[config.mk]
export PLATFORM = ihp-sg13g2
export DESIGN_NAME = tx_link_scheduler
export DESIGN_NICKNAME = d
export VERILOG_FILES = /design/src/rtl/tx_link_scheduler.sv
export SDC_FILE = /design/constraint.sdc
export NUM_CORES = 1
export LEC_CHECK = 0
export ABC_AREA = 1
export BUFFER_PORTS_ARGS = -buffer_cell sg13g2_buf_4
export CORE_MARGIN = 24
export CORE_UTILIZATION = 49
export DETAILED_ROUTE_END_ITERATION = 16
export PLACE_DENSITY = 0.82
export SLEW_MARGIN = 20
export SYNTH_ARGS = -nofsm -noshare
export SYNTH_HDL_FRONTEND = slang
export SYNTH_SLANG_ARGS = --single-unit
[constraint.sdc]
create_clock -name CLK -period 2.1 [get_ports CLK]
set_input_delay 0 -clock CLK [delete_from_list [all_inputs] [get_ports CLK]]
set_output_delay 0 -clock CLK [all_outputs]
set_load 0.01 [all_outputs]
[src/rtl/tx_link_scheduler.sv]
// Round-robin scheduler sharing one parallel-load serial transmitter between
// NUM_REQ requesters: grant, load, start, supervise, then ACK or ERR the owner.
module tx_link_scheduler #(
  parameter int NUM_REQ       = 4,
  parameter int BUSY_WAIT     = 8,
  parameter int FRAME_TIMEOUT = 4096
) (
  input  logic                    CLK,
  input  logic                    RESET,
  input  logic [NUM_REQ-1:0]      REQ,
  input  logic [32*NUM_REQ-1:0]   REQ_DATA,
  output logic [NUM_REQ-1:0]      GRANT,
  output logic [NUM_REQ-1:0]      ACK,
  output logic [NUM_REQ-1:0]      ERR,
  output logic [31:0]             TX_DIN,
  output logic                    TX_PARALLEL_LOAD,
  output logic                    TX_START,
  input  logic                    TX_BUSY,
  input  logic                    TX_DONE,
  output logic                    SCHED_BUSY
);

  localparam int LW       = (NUM_REQ > 1) ? $clog2(NUM_REQ) : 1;
  localparam int MAX_WAIT = (BUSY_WAIT > FRAME_TIMEOUT) ? BUSY_WAIT : FRAME_TIMEOUT;
  localparam int CW       = $clog2(MAX_WAIT + 1);

  typedef enum logic [2:0] {
    IDLE,
    LOAD,
    START,
    WAIT_BUSY,
    WAIT_DONE,
    FINISH
  } state_t;

  state_t               state, state_d;
  logic [LW-1:0]        last, last_d;
  logic [NUM_REQ-1:0]   grant, grant_d;
  logic [31:0]          din, din_d;
  logic [CW-1:0]        cnt, cnt_d, cnt_inc;
  logic                 err, err_d;

  logic                 found;
  logic [LW-1:0]        pick;
  logic [LW-1:0]        pos;

  // Scan starts just after the last winner so every requester gets a turn.
  always_comb begin
    found = 1'b0;
    pick  = '0;
    pos   = '0;
    for (int k = 1; k <= NUM_REQ; k++) begin
      pos = LW'((int'(last) + k) % NUM_REQ);
      if (!found && REQ[pos]) begin
        found = 1'b1;
        pick  = pos;
      end
    end
  end

  // Saturating so a long wait can never wrap back under the abort threshold.
  assign cnt_inc = (cnt == {CW{1'b1}}) ? cnt : cnt + CW'(1);

  always_comb begin
    state_d = state;
    last_d  = last;
    grant_d = grant;
    din_d   = din;
    cnt_d   = cnt;
    err_d   = err;
    case (state)
      IDLE: begin
        if (found) begin
          grant_d       = '0;
          grant_d[pick] = 1'b1;
          din_d         = REQ_DATA[32*pick +: 32];
          last_d        = pick;
          cnt_d         = '0;
          err_d         = 1'b0;
          state_d       = LOAD;
        end
      end
      LOAD: begin
        state_d = START;
      end
      START: begin
        cnt_d   = '0;
        state_d = WAIT_BUSY;
      end
      WAIT_BUSY: begin
        if (TX_BUSY) begin
          cnt_d   = '0;
          state_d = WAIT_DONE;
        end else begin
          cnt_d = cnt_inc;
          if (cnt_inc >= CW'(BUSY_WAIT)) begin
            err_d   = 1'b1;
            state_d = FINISH;
          end
        end
      end
      WAIT_DONE: begin
        // A done pulse or busy falling are each taken as frame end.
        if (TX_DONE || !TX_BUSY) begin
          err_d   = 1'b0;
          state_d = FINISH;
        end else begin
          cnt_d = cnt_inc;
          if (cnt_inc >= CW'(FRAME_TIMEOUT)) begin
            err_d   = 1'b1;
            state_d = FINISH;
          end
        end
      end
      FINISH: begin
        grant_d = '0;
        cnt_d   = '0;
        state_d = IDLE;
      end
      default: begin
        state_d = IDLE;
      end
    endcase
  end

  always_ff @(posedge CLK or posedge RESET) begin
    if (RESET) begin
      state <= IDLE;
      last  <= LW'(NUM_REQ - 1);
      grant <= '0;
      din   <= '0;
      cnt   <= '0;
      err   <= 1'b0;
    end else begin
      state <= state_d;
      last  <= last_d;
      grant <= grant_d;
      din   <= din_d;
      cnt   <= cnt_d;
      err   <= err_d;
    end
  end

  // Outputs decode registered state only, so reset clears them immediately.
  assign GRANT            = grant;
  assign TX_DIN           = din;
  assign TX_PARALLEL_LOAD = (state == LOAD);
  assign TX_START         = (state == START);
  assign ACK              = (state == FINISH && !err) ? grant : '0;
  assign ERR              = (state == FINISH &&  err) ? grant : '0;
  assign SCHED_BUSY       = (state != IDLE);

endmodule

==> metrics.cfg, run 1 <==
[outcome]
status = completed

[sta]
min_period_over_period_pct = 94.04
fmax_mhz = 506.4
skew_ns = 0.009573
drv_fanout = 0
tightest_slew_ns = 0.2933
slew_violations = 0
setup_viol = 0
period_needed_ns = 1.975
hold_violations = 0
relSlewSlack_pct = 88.30

[placement]
placement.cell_area_um2 = 9076
routabilityCongestion = 0.6486
dp.final_hpwl_mm = 17.32
dp.cells = 685
numPortBuffers = 182

[synth]
syn-mean-instance-area_um2 = 13.15
synthFlopType = dfrbpq_1
yosysSeqAreaShare_pct = 42.60
synth_nets = 617
syn_inst = 481
yosysWarnings = 1
synthDistinctLibCells = 24
netlist_area_um2 = 6327
ys_seq_elements = 55

[global_route]
grt_util_all_layers_pct = 11.85
grt_pass1_vias = 4572
grtUsagemetal2_pct = 29.34
grt_start_max_net_pins = 9
antenna_found_initial = 0
grt_overflow = 0
grt_use_metal3_pct = 18.49
busiest_layer = Metal2
grt_pass1_wl_mm = 34.08
grt_util_metal4_pct = 0.8654

[drt]
drc_errors = 0
wl_metal4_mm = 1.888
drtIter0Drc = 522
vias_per_cell = 6.238
drt_wl_total_mm = 23.39
drt-metal2-wl_mm = 11.18
final_antenna_net_count = 0
wl_per_cell_um = 31.07
vias = 4697
dr_wl_metal3_mm = 10.32
firstDrtPassIters = 5

[clock_network]
cts_buffers = 9
cts_buffer_depth = 2
clock-sinks = 55
clk_pin_slew_ns = 0.06
insertion_delay_ns = 0.24
htreeDepth = 3
cts-root-buf = buf_4
cts_tree = built

[layout]
syn2layout_area_growth_pct = 60.11
layout.cells.non_filler = 753
diodes = 0
design_area_um2 = 10130
drive_gt1_share_pct = 29.08
multi_input_area_um2 = 3075
regArea_um2 = 2694
nets = 890
fillers = 458

[worst_hold_path]
hold_class = input pin to register

[die]
io_pins = 183
core_area_um2 = 12420
well_tap_count = 0
placementRows = 29
dieArea_um2 = 26120
dieHeight_um = 161.6
start_util_pct = 50.95
die_x_um = 161.6

[run]
drv_cap = 0

[power_and_ir_drop]
finalPower_w = 0.006452
p_per_area_nw_per_um2 = 637.0
ir_drop_mv = 15.45
leakage_nw = 251.8

[setup_path]
critical_path.startpoint_type = register
path_max_fanout = 8
worstPathArrival_ns = 2.08
crit_type = register to register
setup.worst_path.end_class = register
required_ns = 2.20
r2r_setup_slack_ns = 0.13

report_power, final:
group / switching (W) / internal (W) / total [W]
clock: 0.000227 / 0.000160 / 0.000387
sequential: 0.000179 / 0.00200 / 0.00218
combinational: 0.00225 / 0.00164 / 0.00389
final cells by class:
type / count / area share, %
multi-input combinational: 349 / 30.36
clock inverter: 1 / 0.05373
timing repair buffer: 286 / 38.85
clock buffer: 9 / 1.290
sequential: 55 / 26.60
inverter: 53 / 2.848
metrics by stage:
step                hold slack (ns)  setup TNS (ns)  setup slack (ns)  utilization [%]
floorplan                    0.1353               0            0.5990                -
global placement             0.2021               0            0.2998            73.09
detailed placement           0.2057               0            0.1680            73.09
CTS                       0.0006303               0            0.1478            80.36
global route               0.001429        -0.07221          -0.07114            81.58
finish                      0.01796               0            0.1252            81.58
metal layers:
layer	part of all wire, %	up-vias
Metal4	8.1	2
Metal3	44	273
Metal2	48	2242
Metal5	0.0043	-
Metal1	-	2180
final timing paths:
kind,to,cells past startpoint,startpoint
min,TX_DIN[8],4,REQ_DATA[8]
max in group asynchronous,TX_DIN[5],4,RESET
min reg2reg,TX_DIN[26],2,TX_DIN[26]
max reg2reg,TX_DIN[2],15,last[0]
max,TX_DIN[2],15,last[0]
min in group asynchronous,TX_DIN[28],2,RESET
critical path, stage by stage (launching register included):
cell and delay, ns:
dfrbpq_1 0.22, buf_1 0.16, a21oi_1 0.13, nand2_1 0.08, nand2_1 0.11, nor2_1 0.10, nand3_1 0.10, nand3_1 0.06
buf_4 0.10, inv_1 0.05, nor2_2 0.19, buf_2 0.19, nand2_1 0.09, nand2_1 0.07, a21oi_1 0.07, a22oi_1 0.13
repair_timing:
item | 4_1_cts | 5_1_grt
setup endpoints to repair | 0 | 32
hold buffers | 47 | 3
setup buffers | 0 | 8
endpoints found under the hold margin | 32 | 3
resized for setup | 0 | 7
layout by cell type, fill, tap and decap left out, drive strengths merged:
| master | synthesis | layout |
|---|---|---|
| buf | 24 | 245 |
| nor3 | 13 | 13 |
| a21o | 5 | 5 |
| dfrbpq | 55 | 55 |
| nand3b | 1 | 1 |
| nor2b | 1 | 1 |
| nand2b | 2 | 2 |
| nand3 | 12 | 12 |
| o21ai | 24 | 24 |
| a22oi | 33 | 33 |
| xnor2 | 5 | 5 |
| and2 | 16 | 16 |
| nand2 | 108 | 108 |
| a21oi | 76 | 76 |
| dlygate4sd3 | 0 | 50 |
| inv | 53 | 54 |
| nor2 | 48 | 48 |
| nand4 | 4 | 4 |
| xor2 | 1 | 1 |
kinds of logic (layout without fill, tap and decap cells):
kind of cell              count (synthesis)  after routing  share of synthesized area (%)
AOI/OAI and AO/OA                       138            138                          21.01
xor gates and xnor gates                  6              6                          1.377
buffers and inverters                    77            349                          9.007
DFF                                      55             55                          42.60
and+or+nand+nor                         205            205                          26.02
cell usage after synthesis (all sizes together), types with 2 or more instances:
| master | instances | area, µm² |
|---|---|---|
| nand2 | 108 | 805.6 |
| a21oi | 76 | 689.5 |
| dfrbpq | 55 | 2694 |
| inv | 53 | 288.5 |
| nor2 | 48 | 359.3 |
| a22oi | 33 | 358.0 |
| buf | 24 | 281.2 |
| o21ai | 24 | 217.7 |
| and2 | 16 | 145.2 |
| nor3 | 13 | 139.7 |
| nand3 | 12 | 108.9 |
| a21o | 5 | 63.50 |
| xnor2 | 5 | 72.58 |
| nand4 | 4 | 43.55 |
| nand2b | 2 | 18.14 |
state kept, by name (all words and copies together) (netlist names):
signal / flops
TX_DIN: 32
err: 1
state: 3
cnt: 13
GRANT: 4
last: 2
No activity file was read; power rests on OpenSTA's default activity.
==> run 2: changes to the inputs <==
- ABC_AREA: 1 -> default
- ABC_CLOCK_PERIOD_IN_PS: default -> 2100
- CORE_UTILIZATION: 49 -> 50
==> metrics.cfg, run 2 <==
[placement]
routabilityCongestion = 0.6231  ; -3.9%
numPortBuffers = 182  ; unchanged
dp.final_hpwl_mm = 17.39  ; +0.39%
placement.cell_area_um2 = 9453  ; +4.2%

[sta]
fmax_mhz = 676.2  ; +34%
relSlewSlack_pct = 84.71  ; -3.6 points
rsz0062_at_grt = no
tightest_slew_ns = 0.3834  ; +0.09009 ns
slew_violations = 0  ; unchanged
skew_ns = 0.004800  ; -0.004773 ns
setup_tns_ns = 0  ; unchanged
period_needed_ns = 1.479  ; -0.4961 ns
drv_fanout = 0  ; unchanged
setup_viol = 0  ; unchanged
min_period_over_period_pct = 70.42  ; -24 points
hold_violations = 0  ; unchanged

[setup_path]
cp_top_family = simple AND/OR/NAND/NOR gates
cp_common_cell = nand4_1
crit_chain = and4_1 > nand4_1 > buf_1 > a221oi_1 > nand4_1 > a22oi_1
critical_path_buf_inv_count = 1  ; -3
critical_path.startpoint_type = register
slowest_delay_ns = 0.29  ; +0.07 ns
crit_type = register to register
required_ns = 2.21  ; about the same
setup.worst_path.end_class = register
cp_slowest_cell = a221oi_1
worstPathArrival_ns = 1.58  ; -0.50 ns
path_max_fanout = 6  ; -2

[layout]
nets = 826  ; -7.2%
layout_common_cells = 191 x buf_4, 113 x inv_1, 67 x a221oi_1, 55 x dfrbpq_1, 51 x buf_1
fin_util_pct = 73.98  ; -7.6 points
drive_gt1_share_pct = 28.30  ; -0.78 points
diodes = 0  ; unchanged
largest_reg_flops = 32  ; unchanged
syn2layout_area_growth_pct = 42.82
final_common_cell = buf_4
design_area_um2 = 9785  ; -3.4%

[clock_network]
cts_buffers = 9  ; unchanged
insertion_delay_ns = 0.23  ; about the same
cts_tree = built
cts_buffer_depth = 2  ; unchanged
htreeDepth = 3  ; unchanged
postCtsSetupBuffers = 0  ; unchanged
cts-root-buf = buf_4
post_cts_resized = 0  ; unchanged
clock-sinks = 55  ; unchanged
clk_pin_slew_ns = 0.05  ; about the same

[drt]
firstDrtPassIters = 5  ; unchanged
vias_per_cell = 6.058  ; -2.9%
wl_per_cell_um = 30.08  ; -3.2%
drtIter0Drc = 353  ; -32%
wl_metal4_um = 868  ; -54%
final_antenna_net_count = 0  ; unchanged
drt-metal2-wl_mm = 10.32  ; -7.7%
dr_wl_metal3_mm = 9.539  ; -7.6%
maxUsedRoutingLayer = Metal4
drt_wl_total_mm = 20.72  ; -11%
drc_errors = 0  ; unchanged
vias = 4174  ; -11%

[synth]
syn_inst = 473  ; -1.7%
netlist_area_um2 = 6851  ; +8.3%
synth_area_leader_cell = dfrbpq_1
syn-mean-instance-area_um2 = 14.48  ; +10%
synth_most_common_cell = inv_1
synth_common_cells = 112 x inv_1, 67 x a221oi_1, 55 x dfrbpq_1
synth_nets = 609  ; -1.3%
yosysTopAreaCellShare_pct = 39.33  ; -3.3 points
synthFlopType = dfrbpq_1
synthDistinctLibCells = 28  ; +17%
ys_seq_elements = 55  ; unchanged
synth_area_leaders = dfrbpq_1 39%, a221oi_1 14%, inv_1 8.9%, mux2_1 8.5%, and2_1 6.4%
yosysSeqAreaShare_pct = 39.33  ; -3.3 points
yosysWarnings = 1  ; unchanged

[global_route]
grt_pass1_wl_mm = 31.15  ; -8.6%
antenna_found_initial = 0  ; unchanged
grt_util_all_layers_pct = 10.37  ; -1.5 points
grt_pass1_vias = 4280  ; -6.4%
grt_start_max_net_pins = 9  ; unchanged
grt_overflow = 0  ; unchanged

[die]
dieHeight_um = 165.1  ; +2.1%
well_tap_count = 0  ; unchanged
start_util_pct = 51.80  ; +0.85 points
die_x_um = 165.1  ; +2.1%
io_pins = 183  ; unchanged
placementRows = 30  ; +3.4%
core_area_um2 = 13230  ; +6.5%
dieArea_um2 = 27240  ; +4.3%

[worst_hold_path]
hold_class = input pin to register

[power_and_ir_drop]
leakage_nw = 299.5  ; +19%
p_per_area_nw_per_um2 = 468.6  ; -26%
ir_drop_mv = 11.52  ; -25%

[outcome]
status = completed

[run]
drv_cap = 0  ; unchanged

run 2: cell count changes after synthesis, sizes merged, moves of 5 or more:
cell,before,now
a21oi,76,9
a221oi,0,67
a22oi,33,7
and2,16,48
buf,24,39
inv,53,112
mux2,0,32
nand2,108,15
nand2b,2,7
nor2,48,12
nor3,13,8
or2,0,5
xnor2,5,0
run 2: stage by stage:
| step | instances | hold WS (ns) | total power [W] | setup slack (ns) |
|---|---|---|---|---|
| 3_5_place_dp | 667 | 0.2442 | 0.004216 | 0.6602 |
| 5_1_grt | 689 | 0.006860 | 0.004872 | 0.4837 |
| 2_1_floorplan | 473 | 0.1561 | 0.003330 | 0.9087 |
| 3_3_place_gp | 667 | 0.2345 | 0.004144 | 0.7492 |
| 4_1_cts | 687 | 0.0006238 | 0.004595 | 0.6432 |
| 6_report | 689 | 0.01326 | 0.004586 | 0.6212 |
run 2: cell families after synthesis:
group	count (synthesis)	synth area share, %
muxes	32	8.475
DFF	55	39.33
buffers and inverters	151	14.88
and+or+nand+nor	125	17.03
AOI/OAI and AO/OA	110	20.28
run 2: worst paths after layout:
| check | from | end | slack (ns) | cells after the start |
|---|---|---|---|---|
| hold / removal | REQ_DATA[100] | TX_DIN[4] | 0.01 | 3 |
| setup reg to reg | cnt[0] | cnt[10] | 0.62 | 6 |
| setup / recovery | cnt[0] | cnt[10] | 0.62 | 6 |
| hold reg to reg | TX_DIN[18] | TX_DIN[18] | 0.31 | 2 |
| min in group asynchronous | RESET | TX_DIN[6] | 0.08 | 2 |
| max in group asynchronous | RESET | last[1] | 1.44 | 4 |
run 2: routing by layer:
metal   vias up  global-route usage [%]
Metal1     2098                       -
Metal2     1916                   25.21
Metal3      160                   17.00
Metal4        0                  0.2193
Metal5        -                       0
run 2: worst register-to-register path, stage by stage (launching register included):
cell      delay (ns)
dfrbpq_1        0.25
and4_1          0.24
nand4_1         0.14
buf_1           0.16
a221oi_1        0.29
nand4_1         0.19
a22oi_1         0.10
run 2: area by class of cell:
type / instances / area (µm²)
clock buffers: 9 / 130.6
clock inverters: 1 / 5.443
fillers: 588 / 3442
inverters: 112 / 609.6
multi-input cells: 267 / 3137
flip-flops and latches: 55 / 2694
repair buffers: 245 / 3208
run 2: where the power goes:
group          internal [W]  total, W  switching [W]
registers           0.00196   0.00214       0.000179
clock network      0.000160  0.000374       0.000214
logic               0.00104   0.00207        0.00103
run 2: repair_timing:
| action | in CTS | in global routing |
|---|---|---|
| endpoints found under the hold margin | 10 | 2 |
| setup endpoints to repair | 0 | 0 |
| hold buffers | 10 | 2 |
==> run 3: changes to the inputs <==
- ABC_CLOCK_PERIOD_IN_PS: 2100 -> 1300
- CORE_UTILIZATION: 50 -> 45
- PLACE_DENSITY: 0.82 -> 0.78
- clock period: 2.1 -> 1.3 ns (I/O delays scaled with it)
==> metrics.cfg, run 3 (synthesized netlist as in run 2, its figures left out) <==
[clock_network]
cts_tree = built
clock-sinks = 55  ; unchanged
insertion_delay_ns = 0.24  ; about the same
cts_buffer_depth = 2  ; unchanged
clk_pin_slew_ns = 0.05  ; about the same
cts-root-buf = buf_4
htreeDepth = 3  ; unchanged
cts_buffers = 9  ; unchanged

[sta]
min_period_over_period_pct = 99.52  ; +29 points
hold_slack_ns = -0.0005703  ; -0.01383 ns
tightest_slew_ns = 0.2747  ; -0.1087 ns
hold_violations = 1  ; +1
drv_fanout = 0  ; unchanged
relSlewSlack_pct = 89.04  ; +4.3 points
period_needed_ns = 1.294  ; -0.1850 ns
rsz0062_at_grt = yes
slew_violations = 0  ; unchanged
skew_ns = 0.006838  ; +0.002038 ns
setup_viol = 0  ; unchanged
fmax_mhz = 772.9  ; +14%
setup_slack_ns = 0.006224  ; -0.6150 ns

[setup_path]
crit_type = register to register
slowest_delay_ns = 0.20  ; -0.09 ns
worstSetupStartpoint = last[0]
worstPathArrival_ns = 1.38  ; -0.20 ns
r2r_setup_slack_ns = 0.006  ; -0.62 ns
crit_chain = and2_1 > o21ai_1 > nand3_1 > buf_2 > buf_8 > buf_16 > mux2_1 > a221oi_1
path_max_fanout = 8  ; +2
cp_top_family = compound AO/OA/AOI/OAI gates
setup.worst_path.end_class = register
reg2reg_depth = 8  ; +2
timing.rr.start = last[0]
critical_path.startpoint_type = register
required_ns = 1.38  ; -0.83 ns
critical_path_buf_inv_count = 3  ; +2
r2r-end = TX_DIN[30]
cp_slowest_cell = dfrbpq_2

[drt]
drt_wl_total_mm = 20.98  ; +1.2%
vias = 4336  ; +3.9%
drc_errors = 0  ; unchanged
firstDrtPassIters = 5  ; unchanged
vias_per_cell = 5.940  ; -2.0%
maxUsedRoutingLayer = Metal5
wl_per_cell_um = 28.74  ; -4.4%
drtIter0Drc = 324  ; -8.2%
wl_metal4_um = 909  ; +4.7%
drt-metal2-wl_mm = 10.53  ; +2.1%
final_antenna_net_count = 0  ; unchanged
dr_wl_metal3_mm = 9.531  ; about the same

[die]
placementRows = 31  ; +3.3%
dieArea_um2 = 29370  ; +7.8%
well_tap_count = 0  ; unchanged
dieHeight_um = 171.4  ; +3.8%
core_area_um2 = 14460  ; +9.3%
start_util_pct = 47.40  ; -4.4 points
die_x_um = 171.4  ; +3.8%
io_pins = 183  ; unchanged

[power_and_ir_drop]
p_per_area_nw_per_um2 = 771.9  ; +65%
ir_drop_mv = 13.31  ; +16%
leakage_nw = 354.3  ; +18%

[layout]
design_area_um2 = 10370  ; +6.0%
nets = 867  ; +5.0%
final_common_cell = buf_4
layout.cells.non_filler = 730  ; +6.0%
syn2layout_area_growth_pct = 51.35
drive_gt1_share_pct = 31.51  ; +3.2 points
largest_reg_flops = 32  ; unchanged
layout_common_cells = 198 x buf_4, 113 x inv_1, 67 x a221oi_1, 59 x buf_1, 53 x dfrbpq_1
fin_util_pct = 71.73  ; -2.2 points
diodes = 0  ; unchanged

[placement]
dp.final_hpwl_mm = 17.25  ; -0.80%
dp.cells = 690  ; +3.4%
place_ws_ns = -0.1278  ; -0.7879 ns
routabilityCongestion = 0.6031  ; -3.2%
placement.cell_area_um2 = 9700  ; +2.6%
numPortBuffers = 182  ; unchanged

[run]
drv_cap = 0  ; unchanged

[worst_hold_path]
worstHoldStart = REQ_DATA[116]
hold_path_end = TX_DIN[20]
hold_class = input pin to register
hold_depth = 3  ; unchanged

[outcome]
status = finished with violations
violations = hold timing

[global_route]
antenna_found_initial = 0  ; unchanged
grt_util_all_layers_pct = 9.351  ; -1.0 points
grt_pass1_vias = 4302  ; +0.51%
grt_start_max_net_pins = 9  ; unchanged
grt_pass1_wl_mm = 30.69  ; -1.5%
grt_overflow = 0  ; unchanged

==> run 3: cell types whose count changed in the layout (fill, tap and decap cells not counted), moves of 2 or more <==
cell / before / now
dfrbpq_1: 55 / 53
buf_16: 0 / 2
buf_8: 0 / 7
buf_1: 51 / 59
dfrbpq_2: 0 / 2
buf_4: 191 / 198
buf_2: 0 / 16
==> run 3: layout make-up <==
class                      count  area (µm²)
sequential                    55        2698
multi-input combinational    267        3141
clock inverter                 1       5.443
clock buffer                   9       130.6
fill                         646        4086
timing repair buffer         286        3785
inverter                     112       609.6
==> run 3: metrics by stage <==
step	power [W]	TNS, ns	hold WS, ns
detailed placement	0.006990	-0.6093	0.2405
global placement	0.006877	0	0.2350
finish	0.008004	0	-0.0005703
global route	0.008466	-0.5173	-0.003280
CTS	0.007647	0	0.0008584
floorplan	0.005380	0	0.1561
==> run 3: worst reg2reg max path, stage delays in order (launching register included) <==
cell	delay, ns
dfrbpq_2	0.20
and2_1	0.09
o21ai_1	0.14
nand3_1	0.13
buf_2	0.11
buf_8	0.09
buf_16	0.08
mux2_1	0.14
a221oi_1	0.16
==> run 3: report_power, final <==
group          internal, W  switching, W
Combinational      0.00213       0.00178
Sequential         0.00318      0.000292
Clock             0.000258      0.000372
Total              0.00556       0.00244
==> run 3: what timing repair did <==
action,in CTS,in global routing
hold buffers,7,6
setup buffers,1,17
endpoints found under the setup margin,16,45
pin swaps,3,29
resized for setup,5,25
endpoints found under the hold margin,7,6
==> run 3: how the worst max path moves through the flow <==
| stage | end | cells after the start |
|---|---|---|
| 3_5_place_dp | TX_DIN[5] | 9 |
| 5_1_grt | TX_DIN[30] | 8 |
| 4_1_cts | TX_DIN[30] | 8 |
| 6_report | TX_DIN[30] | 8 |
| 2_1_floorplan | cnt[10] | 8 |
| 3_3_place_gp | TX_DIN[3] | 7 |
==> run 3: routing by layer <==
| layer | GRT usage (%) | vias up |
|---|---|---|
| Metal1 | - | 2176 |
| Metal2 | 22.87 | 2004 |
| Metal3 | 15.17 | 154 |
| Metal4 | 0.2158 | 2 |
| Metal5 | 0 | - |
